--- src/rtl/keypad_entry_if.sv ---
// Signal bundle between the keypad scanner side and the operand-entry
// sequencer. The master side drives the key register and its ready flag.
// The slave side (keypad_entry) drives the ALU and display outputs.
interface keypad_entry_if;
  logic [3:0] key_code;
  logic       key_ready;
  logic [7:0] op_a;
  logic [7:0] op_b;
  logic [1:0] opcode;
  logic       start;
  logic [7:0] disp_value;
  logic [1:0] phase;

  modport master (
    output key_code,
    output key_ready,
    input  op_a,
    input  op_b,
    input  opcode,
    input  start,
    input  disp_value,
    input  phase
  );

  modport slave (
    input  key_code,
    input  key_ready,
    output op_a,
    output op_b,
    output opcode,
    output start,
    output disp_value,
    output phase
  );
endinterface

--- src/rtl/keypad_entry.sv ---
// Operand-entry sequencer: turns scanner key presses into single events,
// accumulates two decimal operands, selects the ALU operation and pulses
// start when '#' is pressed in ENTER_B.
//
// state   | meaning
// --------+------------------------------------------------------------
// ENTER_A | editing operand A; display shows op_a
// ENTER_B | operator chosen, editing operand B; display shows op_b
// DONE    | operation issued; operands and opcode frozen for the ALU
module keypad_entry #(
  parameter int MAX_VAL = 255
) (
  input  logic          clk,
  input  logic          rst_n,
  keypad_entry_if.slave kp
);

  typedef enum logic [1:0] {
    ENTER_A = 2'b00,
    ENTER_B = 2'b01,
    DONE    = 2'b10
  } state_t;

  localparam logic [11:0] MAX12 = 12'(MAX_VAL);

  state_t      state_q, state_n;
  logic        rdy_q;
  logic        pend;
  logic        evt;
  logic [7:0]  op_a_q, op_a_n;
  logic [7:0]  op_b_q, op_b_n;
  logic [1:0]  opcode_q, opcode_n;
  logic        start_q, start_n;
  logic [7:0]  disp_q, disp_n;
  logic        is_digit, is_op, is_eq, is_clr;
  logic [1:0]  opc_key;
  logic [7:0]  cur_val;
  logic [11:0] acc;
  logic        acc_ok;
  logic        digit_ok;

  // The key register lags the ready flag by a cycle, so the code is only
  // trusted one cycle after the rise, and only if ready is still high.
  assign evt = pend & kp.key_ready;

  assign is_digit = (kp.key_code < 4'd10);
  assign is_op    = (kp.key_code >= 4'd10) && (kp.key_code <= 4'd13);
  assign is_eq    = (kp.key_code == 4'd14);
  assign is_clr   = (kp.key_code == 4'd15);

  // A=10 -> 00, B=11 -> 01, C=12 -> 10, D=13 -> 11.
  assign opc_key = kp.key_code[1:0] ^ 2'b10;

  // Accumulate in 12 bits: 255*10+9 fits, so overflow is a plain compare.
  assign cur_val  = (state_q == ENTER_B) ? op_b_q : op_a_q;
  assign acc      = ({4'd0, cur_val} * 12'd10) + {8'd0, kp.key_code};
  assign acc_ok   = (acc <= MAX12);
  assign digit_ok = ({8'd0, kp.key_code} <= MAX12);

  // Press detection: rdy_q starts high so a key held through reset is ignored.
  always_ff @(posedge clk or negedge rst_n) begin
    if (!rst_n) begin
      rdy_q <= 1'b1;
      pend  <= 1'b0;
    end else begin
      rdy_q <= kp.key_ready;
      pend  <= ~pend & kp.key_ready & ~rdy_q;
    end
  end

  // State and registered outputs.
  always_ff @(posedge clk or negedge rst_n) begin
    if (!rst_n) begin
      state_q  <= ENTER_A;
      op_a_q   <= 8'd0;
      op_b_q   <= 8'd0;
      opcode_q <= 2'b00;
      start_q  <= 1'b0;
      disp_q   <= 8'd0;
    end else begin
      state_q  <= state_n;
      op_a_q   <= op_a_n;
      op_b_q   <= op_b_n;
      opcode_q <= opcode_n;
      start_q  <= start_n;
      disp_q   <= disp_n;
    end
  end

  // Next-state and next-output decode for one accepted key event.
  always_comb begin
    state_n  = state_q;
    op_a_n   = op_a_q;
    op_b_n   = op_b_q;
    opcode_n = opcode_q;
    start_n  = 1'b0;

    if (evt) begin
      if (is_clr) begin
        state_n  = ENTER_A;
        op_a_n   = 8'd0;
        op_b_n   = 8'd0;
        opcode_n = 2'b00;
      end else begin
        case (state_q)
          ENTER_A: begin
            if (is_digit && acc_ok) begin
              op_a_n = acc[7:0];
            end else if (is_op) begin
              opcode_n = opc_key;
              op_b_n   = 8'd0;
              state_n  = ENTER_B;
            end
          end
          ENTER_B: begin
            if (is_digit && acc_ok) begin
              op_b_n = acc[7:0];
            end else if (is_op) begin
              opcode_n = opc_key;
            end else if (is_eq) begin
              state_n = DONE;
              start_n = 1'b1;
            end
          end
          DONE: begin
            // A digit after a result starts a fresh entry with that digit.
            if (is_digit) begin
              op_a_n  = digit_ok ? {4'd0, kp.key_code} : 8'd0;
              op_b_n  = 8'd0;
              state_n = ENTER_A;
            end
          end
          default: begin
            state_n  = ENTER_A;
            op_a_n   = 8'd0;
            op_b_n   = 8'd0;
            opcode_n = 2'b00;
          end
        endcase
      end
    end

    disp_n = (state_n == ENTER_A) ? op_a_n : op_b_n;
  end

  assign kp.op_a       = op_a_q;
  assign kp.op_b       = op_b_q;
  assign kp.opcode     = opcode_q;
  assign kp.start      = start_q;
  assign kp.disp_value = disp_q;
  assign kp.phase      = state_q;

endmodule

--- src/flat_wrapper.sv ---
// flat-port wrapper written by rule: the top's interface ports become plain ports
module keypad_entry_flat 
#(
  parameter int MAX_VAL = 255
)
  (clk, rst_n, kp_key_code, kp_key_ready, kp_op_a, kp_op_b, kp_opcode, kp_start, kp_disp_value, kp_phase);
  keypad_entry_if kp_i ();
  input  logic clk;
  input  logic rst_n;
  input wire logic [$bits(kp_i.key_code)-1:0] kp_key_code;
  input wire logic [$bits(kp_i.key_ready)-1:0] kp_key_ready;
  output wire logic [$bits(kp_i.op_a)-1:0] kp_op_a;
  output wire logic [$bits(kp_i.op_b)-1:0] kp_op_b;
  output wire logic [$bits(kp_i.opcode)-1:0] kp_opcode;
  output wire logic [$bits(kp_i.start)-1:0] kp_start;
  output wire logic [$bits(kp_i.disp_value)-1:0] kp_disp_value;
  output wire logic [$bits(kp_i.phase)-1:0] kp_phase;
  assign kp_i.key_code = kp_key_code;
  assign kp_i.key_ready = kp_key_ready;
  assign kp_op_a = kp_i.op_a;
  assign kp_op_b = kp_i.op_b;
  assign kp_opcode = kp_i.opcode;
  assign kp_start = kp_i.start;
  assign kp_disp_value = kp_i.disp_value;
  assign kp_phase = kp_i.phase;
  keypad_entry #(.MAX_VAL(MAX_VAL)) u_core (.clk(clk), .rst_n(rst_n), .kp(kp_i));
endmodule
--- config.mk ---
export PLATFORM = ihp-sg13g2
export DESIGN_NAME = keypad_entry_flat
export DESIGN_NICKNAME = d
export VERILOG_FILES = /design/src/rtl/keypad_entry_if.sv /design/src/rtl/keypad_entry.sv /design/src/flat_wrapper.sv
export SDC_FILE = /design/constraint.sdc
export NUM_CORES = 1
export LEC_CHECK = 0
export BUFFER_PORTS_ARGS = -buffer_cell sg13g2_buf_2
export CORE_AREA = 18 18 132 135
export CTS_BUF_LIST = sg13g2_buf_4 sg13g2_buf_8 sg13g2_buf_16
export DETAILED_ROUTE_END_ITERATION = 16
export DIE_AREA = 0 0 150 153
export PLACE_DENSITY_LB_ADDON = 0.12
export SLEW_MARGIN = 20
export SYNTH_ARGS = -nofsm -noshare
export SYNTH_HDL_FRONTEND = slang
export SYNTH_SLANG_ARGS = --single-unit
--- constraint.sdc ---
create_clock -name clk -period 4.3 [get_ports clk]
set_clock_uncertainty 0.15 [all_clocks]
set_input_delay 0.215 -clock clk [delete_from_list [all_inputs] [get_ports clk]]
set_output_delay 0.215 -clock clk [all_outputs]
set_load 0.005 [all_outputs]
==> results.json, run 1 <==
{
  "detailedPlacementHpwl_um": 8910,
  "first_global_vias": 2636,
  "grt_use_metal4_pct": 0.390,
  "worstMarginPinSlew_ps": 623,
  "worst_setup_path_end_kind": "flip-flop",
  "drt.antenna.violating_nets": 0,
  "netlist.area_leader.share_pct": 34.2,
  "postRouteWirelength_um": 11200,
  "gr-usage-metal3_pct": 11.5,
  "p_total_mw": 1.55,
  "top_usage_layer": "Metal2",
  "gpl.final_weighted_congestion": 0.469,
  "tritoncts.num_buffers": 9,
  "final_core_utilization_pct": 38.1,
  "insertedDiodeCount": 0,
  "final_max_slew_viol_count": 0,
  "n_fill_cell": 878,
  "cts.reportedPaths.clkPinSlew_ps": 40,
  "route.detailed.drc": 0,
  "worstSkewPairLatency_ps": 230,
  "min-delay-path-class": "in2async",
  "dp_worst_setup_slack_ps": 1700,
  "yosys.cell_types.count": 32,
  "drt-initial-drc-count": 201,
  "timing.final.hold_violations": 0,
  "start_kind": "flip-flop",
  "synth_fp_nets": 334,
  "vias_per_inst": 6.86,
  "ys_dominant_reg_cell": "sg13g2_dfrbpq_1",
  "peakVddDrop_mv": 3.11,
  "cts_resized": 0,
  "grtUsageTotal_pct": 6.83,
  "fp.dieArea_mm2": 0.0230,
  "die-width_um": 150,
  "netlist_top_cells_area": "sg13g2_dfrbpq_1 (34%), sg13g2_o21ai_1 (7.3%), sg13g2_nand2_1 (5.2%)",
  "yosysSeqAreaShare_pct": 34.2,
  "clock-sinks": 31,
  "cts.htree.levels": 3,
  "floorplan.die.height_um": 153,
  "crit_fanout": 8,
  "grt_first_pass_wirelength_um": 17600,
  "initial_core_util_pct": 34.5,
  "root_buffer": "sg13g2_buf_4",
  "max_freq_mhz": 375,
  "port_buffers": 35,
  "fp.coreArea_mm2": 0.0129,
  "slew-limit-headroom_pct": 75.2,
  "critical_path.top_delay_family": "compound AO/OA/AOI/OAI gates",
  "ctsLongestPathBuffers": 2,
  "critPathMostFrequentCell": "sg13g2_a221oi_1",
  "crit_required_ps": 4260,
  "wl_per_cell_um": 29.5,
  "number_of_antenna_violations_at_the_first_check_in_global_routing": 0,
  "status": "finished clean",
  "synth-warning-count": 1,
  "r2r-end": "u_core.kp.disp_value[2]",
  "detail_route.first_pass.iterations": 5,
  "via_count": 2600,
  "post-synth-top-area-cell": "sg13g2_dfrbpq_1",
  "multi_input_comb_area_mm2": 0.00264,
  "placement_rows": 30,
  "cts_tree": "built",
  "cp_num_buf_inv": 1,
  "areaGrowthSynthToFinish_pct": 10.6,
  "cp.arrival_ps": 2620,
  "worst_r2r_startpoint": "u_core.kp.phase[0]",
  "report.final.setup_viol": 0,
  "timing.final.crit_share_pct": 62.0,
  "setup_tns_ps": 0,
  "nNetsFinal": 387,
  "cellLeakagePower_nw": 511,
  "most_instantiated_library_cell_after_synthesis": "sg13g2_o21ai_1",
  "synth_area_per_cell_um2": 13.6,
  "floorplan.io_pins": 36,
  "p_per_area_mw_per_mm2": 315,
  "synth.cells.most_frequent": "sg13g2_o21ai_1 (36), sg13g2_nand2_1 (32), sg13g2_dfrbpq_1 (31)",
  "final-seq-area_mm2": 0.00152,
  "mapped_cell_area_mm2": 0.00445,
  "cell_with_the_largest_stage_delay_on_the_worst_path": "sg13g2_a221oi_1",
  "crit_path_cell_trace": "nor2b_2 > mux2_2 > a21o_1 > a221oi_1 > or3_1 > buf_1 > nand3_1 > a221oi_1 > a21oi_1",
  "synth.ff_latch_count": 31,
  "max_fanout_violation_count": 0,
  "final_period_minus_worst_setup_slack_ps": 2670,
  "grt_overflow": 0,
  "timing.max_cap.violations": 0,
  "final_critical_path_setup_slack_ps": 1630,
  "worst-r2r-setup-slack_ps": 1630,
  "rsz_0062_raised_after_global_routing": "false",
  "global_route.usage.metal2_pct": 15.8,
  "grt_start_max_net_pins": 9,
  "reg2reg_depth": 9,
  "worstSetupPathType": "reg2reg",
  "post_synth_inst_count": 327,
  "critPathMaxStageDelay_ps": 520,
  "tap-cell-count": 0,
  "drive_above_1_share_pct": 12.4
}
[power by group]
part | internal (mW) | switching [mW]
Sequential | 0.541 | 0.0697
Clock | 0.0771 | 0.0712
Combinational | 0.333 | 0.458
[worst register-to-register path, stage by stage, from the launching register on]
cell,delay (ps)
sg13g2_dfrbpq_1,180
sg13g2_nor2b_2,240
sg13g2_mux2_2,270
sg13g2_a21o_1,140
sg13g2_a221oi_1,520
sg13g2_or3_1,290
sg13g2_buf_1,160
sg13g2_nand3_1,290
sg13g2_a221oi_1,250
sg13g2_a21oi_1,60
[worst max-delay path by stage]
stage	start	end	cells after the start
3_3_place_gp	u_core.kp.phase[0]	u_core.kp.disp_value[1]	9
2_1_floorplan	u_core.kp.phase[0]	u_core.kp.disp_value[2]	11
6_report	u_core.kp.phase[0]	u_core.kp.disp_value[2]	9
4_1_cts	u_core.kp.phase[0]	u_core.kp.disp_value[1]	9
3_5_place_dp	u_core.kp.phase[0]	u_core.kp.disp_value[2]	9
5_1_grt	u_core.kp.phase[0]	u_core.kp.disp_value[1]	9
[registers in the layout, indices dropped and copies added, names as in the netlist]
register	count
u_core.kp.disp_value	8
u_core.kp.op_a	8
u_core.kp.op_b	8
u_core.kp.opcode	2
u_core.kp.phase	2
u_core.kp.start	1
u_core.pend	1
u_core.rdy_q	1
[logic make-up after synthesis]
kind of cell | count (synthesis) | synth area share, %
AOI/OAI and AO/OA | 86 | 20.0
xor gates and xnor gates | 16 | 5.22
buffers and inverters | 38 | 6.45
DFF | 31 | 34.2
muxes | 12 | 4.94
and+or+nand+nor | 144 | 29.2
[area by class of cell]
type | instances | area share, %
Inverter | 18 | 1.99
Sequential cell | 31 | 30.9
Clock inverter | 1 | 0.111
Clock buffer | 9 | 2.66
Timing Repair Buffer | 62 | 10.6
Multi-Input combinational cell | 258 | 53.7
[layout by cell type, fill, tap and decap left out, drive strengths merged, types with 12 or more instances in the layout]
| master | synthesis | layout |
|---|---|---|
| buf | 20 | 70 |
| o21ai | 36 | 36 |
| nand2 | 32 | 32 |
| dfrbpq | 31 | 31 |
| nand3 | 22 | 22 |
| nor3 | 21 | 21 |
| nor2 | 20 | 20 |
| a21oi | 20 | 20 |
| inv | 18 | 19 |
| mux2 | 12 | 12 |
[per-layer routing]
metal,vias to the layer above,routed length [µm]
Metal1,1288,-
Metal2,1206,5380
Metal3,100,5200
Metal4,6,556
Metal5,-,29
[repair_timing]
item	in CTS	in global routing
hold endpoints to repair	1	0
hold buffers	1	0
setup buffers	0	0
[metrics by stage]
step,instance area [µm²],cells,hold WS [ps]
6_report,4920,379,47.5
3_3_place_gp,4760,368,95.9
4_1_cts,4920,379,38.9
2_1_floorplan,4450,327,88.6
3_5_place_dp,4760,368,96.7
5_1_grt,4920,379,36.2
Power figures use the tool's default switching activity.
==> inputs of run 2 (changes only) <==
--- a/config.mk
+++ b/config.mk
@@ -5,11 +5,12 @@
 export SDC_FILE = /design/constraint.sdc
 export NUM_CORES = 1
 export LEC_CHECK = 0
+export ABC_AREA = 1
 export BUFFER_PORTS_ARGS = -buffer_cell sg13g2_buf_2
-export CORE_AREA = 18 18 132 135
+export CORE_AREA = 18 18 129 132
 export CTS_BUF_LIST = sg13g2_buf_4 sg13g2_buf_8 sg13g2_buf_16
 export DETAILED_ROUTE_END_ITERATION = 16
-export DIE_AREA = 0 0 150 153
+export DIE_AREA = 0 0 147 150
 export PLACE_DENSITY_LB_ADDON = 0.12
 export SLEW_MARGIN = 20
 export SYNTH_ARGS = -nofsm -noshare
==> constraint.sdc (replaced) <==
create_clock -name clk -period 2.3 [get_ports clk]
set_clock_uncertainty 0.15 [all_clocks]
set_input_delay 0.115 -clock clk [delete_from_list [all_inputs] [get_ports clk]]
set_output_delay 0.115 -clock clk [all_outputs]
set_load 0.005 [all_outputs]
==> run 2 against run 1 <==
Worst hold slack better by 6.6 ps; combinational power is 87% higher; non-clock buffer count is 23 higher; cell count is 14% higher; sequential power is 83% higher; sequential cell count stayed put; global-route usage is 0.88 points lower; total power is 86% higher; critical endpoint is now u_core.kp.disp_value[7]; critical path type unchanged; critical path depth is 12 higher; maximum frequency is 25% higher.
==> results.json, run 2 <==
{
  "status": "finished clean",
  "cp_num_buf_inv": 3,
  "worst_setup_path_end_kind": "flip-flop",
  "report.final.setup_viol": 0,
  "detailedPlacementHpwl_um": 7310,
  "final_core_utilization_pct": 41.6,
  "netlist.area_leader.share_pct": 35.9,
  "worstSetupPathType": "reg2reg",
  "detail_route.first_pass.iterations": 4,
  "cts_tree": "built",
  "grt_start_max_net_pins": 9,
  "floorplan.io_pins": 36,
  "number_of_antenna_violations_at_the_first_check_in_global_routing": 0,
  "peakVddDrop_mv": 4.52,
  "areaGrowthSynthToFinish_pct": 19.2,
  "final_period_minus_worst_setup_slack_ps": 2130,
  "cts.htree.levels": 3,
  "hold-path-cell-count": 4,
  "tritoncts.num_buffers": 9,
  "tap-cell-count": 0,
  "dp_worst_setup_slack_ps": 79.4,
  "synth.ff_latch_count": 31,
  "vias_per_inst": 5.40,
  "drive_above_1_share_pct": 27.9,
  "drt.antenna.violating_nets": 0,
  "floorplan.die.height_um": 150,
  "grt_first_pass_wirelength_um": 14500,
  "clock-sinks": 31,
  "cell_with_the_largest_stage_delay_on_the_worst_path": "sg13g2_dfrbpq_2",
  "first_global_vias": 2483,
  "max_freq_mhz": 470,
  "critPathMaxStageDelay_ps": 230,
  "gpl.final_weighted_congestion": 0.470,
  "critical_path.top_delay_family": "simple AND/OR/NAND/NOR gates",
  "die-width_um": 147,
  "critical_path_cell_count": 21,
  "final_max_slew_viol_count": 0,
  "postRouteWirelength_um": 9280,
  "cellLeakagePower_nw": 454,
  "synth_fp_nets": 352,
  "nNetsFinal": 441,
  "grt_overflow": 0,
  "reg2reg_depth": 21,
  "crit_fanout": 8,
  "min-delay-path-class": "in2reg",
  "fp.coreArea_mm2": 0.0121,
  "wl_per_cell_um": 21.4,
  "ctsLongestPathBuffers": 2,
  "synth_area_per_cell_um2": 12.2,
  "mapped_cell_area_mm2": 0.00423,
  "post-synth-top-area-cell": "sg13g2_dfrbpq_1",
  "max_fanout_violation_count": 0,
  "timing.max_cap.violations": 0,
  "yosysSeqAreaShare_pct": 35.9,
  "insertedDiodeCount": 0,
  "worst_hold_slack_ps": 54.1,
  "most_instantiated_library_cell_after_synthesis": "sg13g2_nand2_1",
  "p_per_area_mw_per_mm2": 573,
  "route.detailed.drc": 0,
  "synth.cells.most_frequent": "sg13g2_nand2_1 (134), sg13g2_nand2_2 (54), sg13g2_dfrbpq_1 (31)",
  "timing.final.hold_violations": 0,
  "final_critical_path_setup_slack_ps": 174,
  "via_count": 2338,
  "fp.dieArea_mm2": 0.0221,
  "layout_commonest_cell": "sg13g2_nand2_1",
  "most_frequent_cells_in_the_layout": "sg13g2_nand2_1 (131), sg13g2_nand2_2 (57), sg13g2_buf_1 (42)",
  "root_buffer": "sg13g2_buf_4",
  "slew-limit-headroom_pct": 89.6,
  "start_kind": "flip-flop",
  "worstMarginPinSlew_ps": 260,
  "grtUsageTotal_pct": 5.95,
  "post_synth_inst_count": 345,
  "timing.final.crit_share_pct": 92.4,
  "drt-initial-drc-count": 75,
  "n_fill_cell": 831,
  "critPathMostFrequentCell": "sg13g2_nand2_1",
  "port_buffers": 35,
  "synth-warning-count": 1,
  "netlist_top_cells_area": "sg13g2_dfrbpq_1 (36%), sg13g2_nand2_1 (23%), sg13g2_nand2_2 (14%)",
  "yosys.cell_types.count": 23,
  "worstSkewPairLatency_ps": 220,
  "crit_required_ps": 2250,
  "initial_core_util_pct": 34.9,
  "ys_dominant_reg_cell": "sg13g2_dfrbpq_1",
  "placement_rows": 29,
  "cts.reportedPaths.clkPinSlew_ps": 40,
  "crit_path_cell_trace": "inv_8 > nand2_2 > buf_1 > nand2_1 > nand2_2 > xnor2_1 > nand3_1 > nand2_2 > xnor2_1 > nor2_2 > nand2_2 > nand2_2 > buf_2 > nand2_1 > nand2_1 > nand2_1 > nand2_1 > nand2_1 > nand2_1 > nand2_1 > nand2_1",
  "cp.arrival_ps": 2080
}
-- run 2: changes by cell type after synthesis, sizes merged, moves of 8 or more --
cell and change:
a21o -11, a21oi -10, a221oi -10, and2 -8, buf -13, inv +14, mux2 -12, nand2 +156
nor3 -18, o21ai -20
-- run 2: repair_timing --
item,in CTS,in global routing
endpoints found under the hold margin,4,0
hold buffers,2,0
setup endpoints to repair,0,24
resized for setup,0,15
setup buffers,0,18
-- run 2: stage by stage --
stage | TNS (ps) | total power, mW | cell area, µm² | std cells
after floorplan | 0 | 2.06 | 4230 | 345
after CTS | 0 | 2.79 | 4850 | 415
after global placement | 0 | 2.51 | 4680 | 403
final | 0 | 2.89 | 5040 | 433
after detailed placement | 0 | 2.49 | 4680 | 403
after global routing | -27.6 | 3.12 | 5040 | 433
-- run 2: cells by family (layout without fill, tap and decap cells) --
kind of cell | count (synthesis) | after routing | share of synthesized area (%)
buffers and inverters | 39 | 127 | 6.78
XOR/XNOR | 12 | 12 | 4.12
AND/OR/NAND/NOR | 232 | 232 | 46.2
AO/OA/AOI/OAI | 31 | 31 | 6.99
flip-flops | 31 | 31 | 35.9
-- run 2: worst min-delay path, delay by kind of cell --
kind	cells	cell delay (ps)
compound gates	1	50
buf+inv	2	170
simple gates	1	60
-- run 2: cell type report --
| cell class | count | area, µm² | share of cell area, % |
|---|---|---|---|
| multi-input combinational | 275 | 2440 | 48.5 |
| clock inverter | 1 | 5.44 | 0.108 |
| clock buffer | 9 | 131 | 2.59 |
| sequential | 31 | 1520 | 30.2 |
| inverter | 32 | 191 | 3.78 |
| timing repair buffer | 85 | 744 | 14.8 |
-- run 2: path summary, 6_finish.rpt --
check / from / to / slack (ps)
max: u_core.kp.phase[1] / u_core.kp.disp_value[7] / 170
min: kp_key_code[1] / u_core.kp.opcode[1] / 50
max reg2reg: u_core.kp.phase[1] / u_core.kp.disp_value[7] / 170
min reg2reg: u_core.pend / u_core.pend / 110
max in group asynchronous: rst_n / u_core.kp.disp_value[1] / 1510
min in group asynchronous: rst_n / u_core.kp.op_b[5] / 170
-- run 2: metal layers --
layer / routed length, µm / share of wire (%) / vias up / GRT usage, %
Metal5: 0 / 0 / - / 0
Metal4: 79 / 0.85 / 0 / 0.0645
Metal3: 4480 / 48 / 20 / 10.6
Metal2: 4730 / 51 / 1047 / 13.5
Metal1: - / - / 1271 / -
-- run 2: report_power, final --
part           internal, mW  switching [mW]  total [mW]
clock network         0.144           0.134       0.279
registers              1.00           0.117        1.12
logic                 0.641           0.843        1.48
total                  1.79            1.09        2.89
==> inputs of run 3 (changes only) <==
--- a/config.mk
+++ b/config.mk
@@ -6,11 +6,11 @@
 export NUM_CORES = 1
 export LEC_CHECK = 0
 export ABC_AREA = 1
-export BUFFER_PORTS_ARGS = -buffer_cell sg13g2_buf_2
 export CORE_AREA = 18 18 129 132
 export CTS_BUF_LIST = sg13g2_buf_4 sg13g2_buf_8 sg13g2_buf_16
 export DETAILED_ROUTE_END_ITERATION = 16
 export DIE_AREA = 0 0 147 150
+export DONT_BUFFER_PORTS = 1
 export PLACE_DENSITY_LB_ADDON = 0.12
 export SLEW_MARGIN = 20
 export SYNTH_ARGS = -nofsm -noshare
==> constraint.sdc (replaced) <==
create_clock -name clk -period 2.4 [get_ports clk]
set_clock_uncertainty 0.15 [all_clocks]
set_input_delay 0.12 -clock clk [delete_from_list [all_inputs] [get_ports clk]]
set_output_delay 0.12 -clock clk [all_outputs]
set_load 0.005 [all_outputs]
==> run 3 against run 2 <==
Cell count down 10%; die area unchanged; first-iteration DRC count up 9.3%; global-route usage about the same; critical path depth down 1; largest power group unchanged.
==> results.json, run 3 (synthesized netlist as in run 2, its figures left out) <==
{
  "clock-sinks": 31,
  "crit_path_cell_trace": "inv_8 > nand2_2 > buf_1 > nand2_1 > nand2_2 > xnor2_1 > nand3_1 > nand2_1 > nand2_2 > nand2_1 > a21oi_2 > buf_1 > nand3_1 > nand2_1 > nand2_1 > nand2_1 > nand2_1 > nand2_1 > nand2_1 > nand2_1",
  "placement_rows": 29,
  "cts_tree": "built",
  "die-width_um": 147,
  "most_frequent_cells_in_the_layout": "sg13g2_nand2_1 (134), sg13g2_nand2_2 (54), sg13g2_buf_1 (34)",
  "grt_start_max_net_pins": 32,
  "final_max_slew_viol_count": 0,
  "number_of_antenna_violations_at_the_first_check_in_global_routing": 0,
  "cts.reportedPaths.clkPinSlew_ps": 40,
  "timing.final.hold_violations": 0,
  "drive_above_1_share_pct": 19.3,
  "max_freq_mhz": 464,
  "start_kind": "flip-flop",
  "critPathMaxStageDelay_ps": 230,
  "setup_tns_ps": 0,
  "report.final.setup_viol": 0,
  "p_total_mw": 2.55,
  "port_buffers": 0,
  "final_cell_count_no_fill": 388,
  "cp.arrival_ps": 2110,
  "min_delay_src": "kp_key_ready",
  "ctsLongestPathBuffers": 2,
  "route.metal4.wl_um": 75,
  "areaGrowthSynthToFinish_pct": 9.15,
  "grt_first_pass_wirelength_um": 14400,
  "multi_input_comb_area_mm2": 0.00242,
  "peakVddDrop_mv": 4.43,
  "worst_r2r_startpoint": "u_core.kp.phase[1]",
  "insertedDiodeCount": 0,
  "final_period_minus_worst_setup_slack_ps": 2160,
  "worstMarginPinSlew_ps": 260,
  "critPathMostFrequentCell": "sg13g2_nand2_1",
  "tritoncts.num_buffers": 9,
  "routedLengthmetal2_um": 4820,
  "worstSkewPairLatency_ps": 220,
  "tap-cell-count": 0,
  "worst_setup_path_end_kind": "flip-flop",
  "drt.antenna.violating_nets": 0,
  "detailedPlacementHpwl_um": 7090,
  "wl_per_cell_um": 23.9,
  "route.detailed.drc": 0,
  "crit_required_ps": 2360,
  "floorplan.io_pins": 36,
  "crit_fanout": 8,
  "slew-limit-headroom_pct": 89.6,
  "gpl.final_weighted_congestion": 0.468,
  "timing.final.crit_share_pct": 89.9,
  "n_fill_cell": 823,
  "min-delay-path-class": "in2reg",
  "fp.dieArea_mm2": 0.0221,
  "via_count": 2220,
  "initial_core_util_pct": 34.9,
  "layout_commonest_cell": "sg13g2_nand2_1",
  "floorplan.die.height_um": 150,
  "max_fanout_violation_count": 0,
  "grtUsageTotal_pct": 5.99,
  "postRouteWirelength_um": 9270,
  "p_per_area_mw_per_mm2": 554,
  "final-seq-area_mm2": 0.00152,
  "detail_route.first_pass.iterations": 4,
  "root_buffer": "sg13g2_buf_4",
  "timing.max_cap.violations": 0,
  "status": "finished clean",
  "rsz_0062_raised_after_global_routing": "false",
  "final_critical_path_setup_slack_ps": 243,
  "place.detailed.instances": 360,
  "dr_wl_metal3_um": 4380,
  "cellLeakagePower_nw": 480,
  "vias_per_inst": 5.72,
  "drt-initial-drc-count": 82,
  "fp.coreArea_mm2": 0.0121,
  "grt_overflow": 0,
  "cell_with_the_largest_stage_delay_on_the_worst_path": "sg13g2_dfrbpq_2",
  "worstSetupPathType": "reg2reg",
  "dp_worst_setup_slack_ps": 49.4,
  "cts.htree.levels": 3,
  "nNetsFinal": 396,
  "cp-startpoint": "u_core.kp.phase[1]",
  "first_global_vias": 2264
}
-- run 3: cell types whose count changed in the layout (fill, tap and decap cells not counted), sizes merged --
cell	previous run	this run
buf	92	45
dlygate4sd3	2	4
-- run 3: cell type report --
| type | instances | share of cell area, % |
|---|---|---|
| inverters | 32 | 4.09 |
| clock buffers | 9 | 2.83 |
| clock inverters | 1 | 0.118 |
| multi-input cells | 275 | 52.5 |
| repair buffers | 40 | 7.47 |
| flip-flops and latches | 31 | 33.0 |
-- run 3: what timing repair did --
action                                 4_1_cts  5_1_grt
endpoints found under the hold margin       36        0
hold buffers                                 4        0
gates resized for setup                      0        3
setup endpoints to repair                    0       18
setup buffers                                0       10
-- run 3: worst max-delay path: cells and delay by family (launching register included) --
kind | cells | cell delay [ps]
AND/OR/NAND/NOR | 15 | 1100
AO/OA/AOI/OAI | 1 | 100
flip-flops | 1 | 230
XOR/XNOR | 1 | 160
buffers and inverters | 3 | 310
-- run 3: final timing paths --
kind / end / slack, ps / cells after the start
min in group asynchronous: u_core.kp.start / 330 / 1
worst min register to register: u_core.pend / 110 / 2
max in group asynchronous: u_core.kp.disp_value[3] / 1170 / 3
worst min-delay path: u_core.kp.op_b[1] / 30 / 4
worst max register to register: u_core.kp.disp_value[3] / 240 / 20
worst max-delay path: u_core.kp.disp_value[3] / 240 / 20
-- run 3: layer usage --
metal	vias to the layer above	track usage (%)	part of all wire [%]
Metal5	-	0	0
Metal4	0	0	0.81
Metal3	25	10.2	47
Metal2	1014	14.2	52
Metal1	1181	-	-
-- run 3: report_power, final --
group | total (mW) | switching [mW] | internal, mW
Combinational | 1.19 | 0.726 | 0.462
Sequential | 1.10 | 0.139 | 0.964
Clock | 0.265 | 0.126 | 0.138
-- run 3: per-stage QoR --
step	instance area [µm²]	utilization [%]	hold slack (ps)
after floorplan	4230	-	29.9
after global placement	4300	35.6	40.2
after detailed placement	4300	35.6	40.4
after CTS	4510	37.2	25.5
after global routing	4610	38.1	32.1
final	4610	38.1	25.9
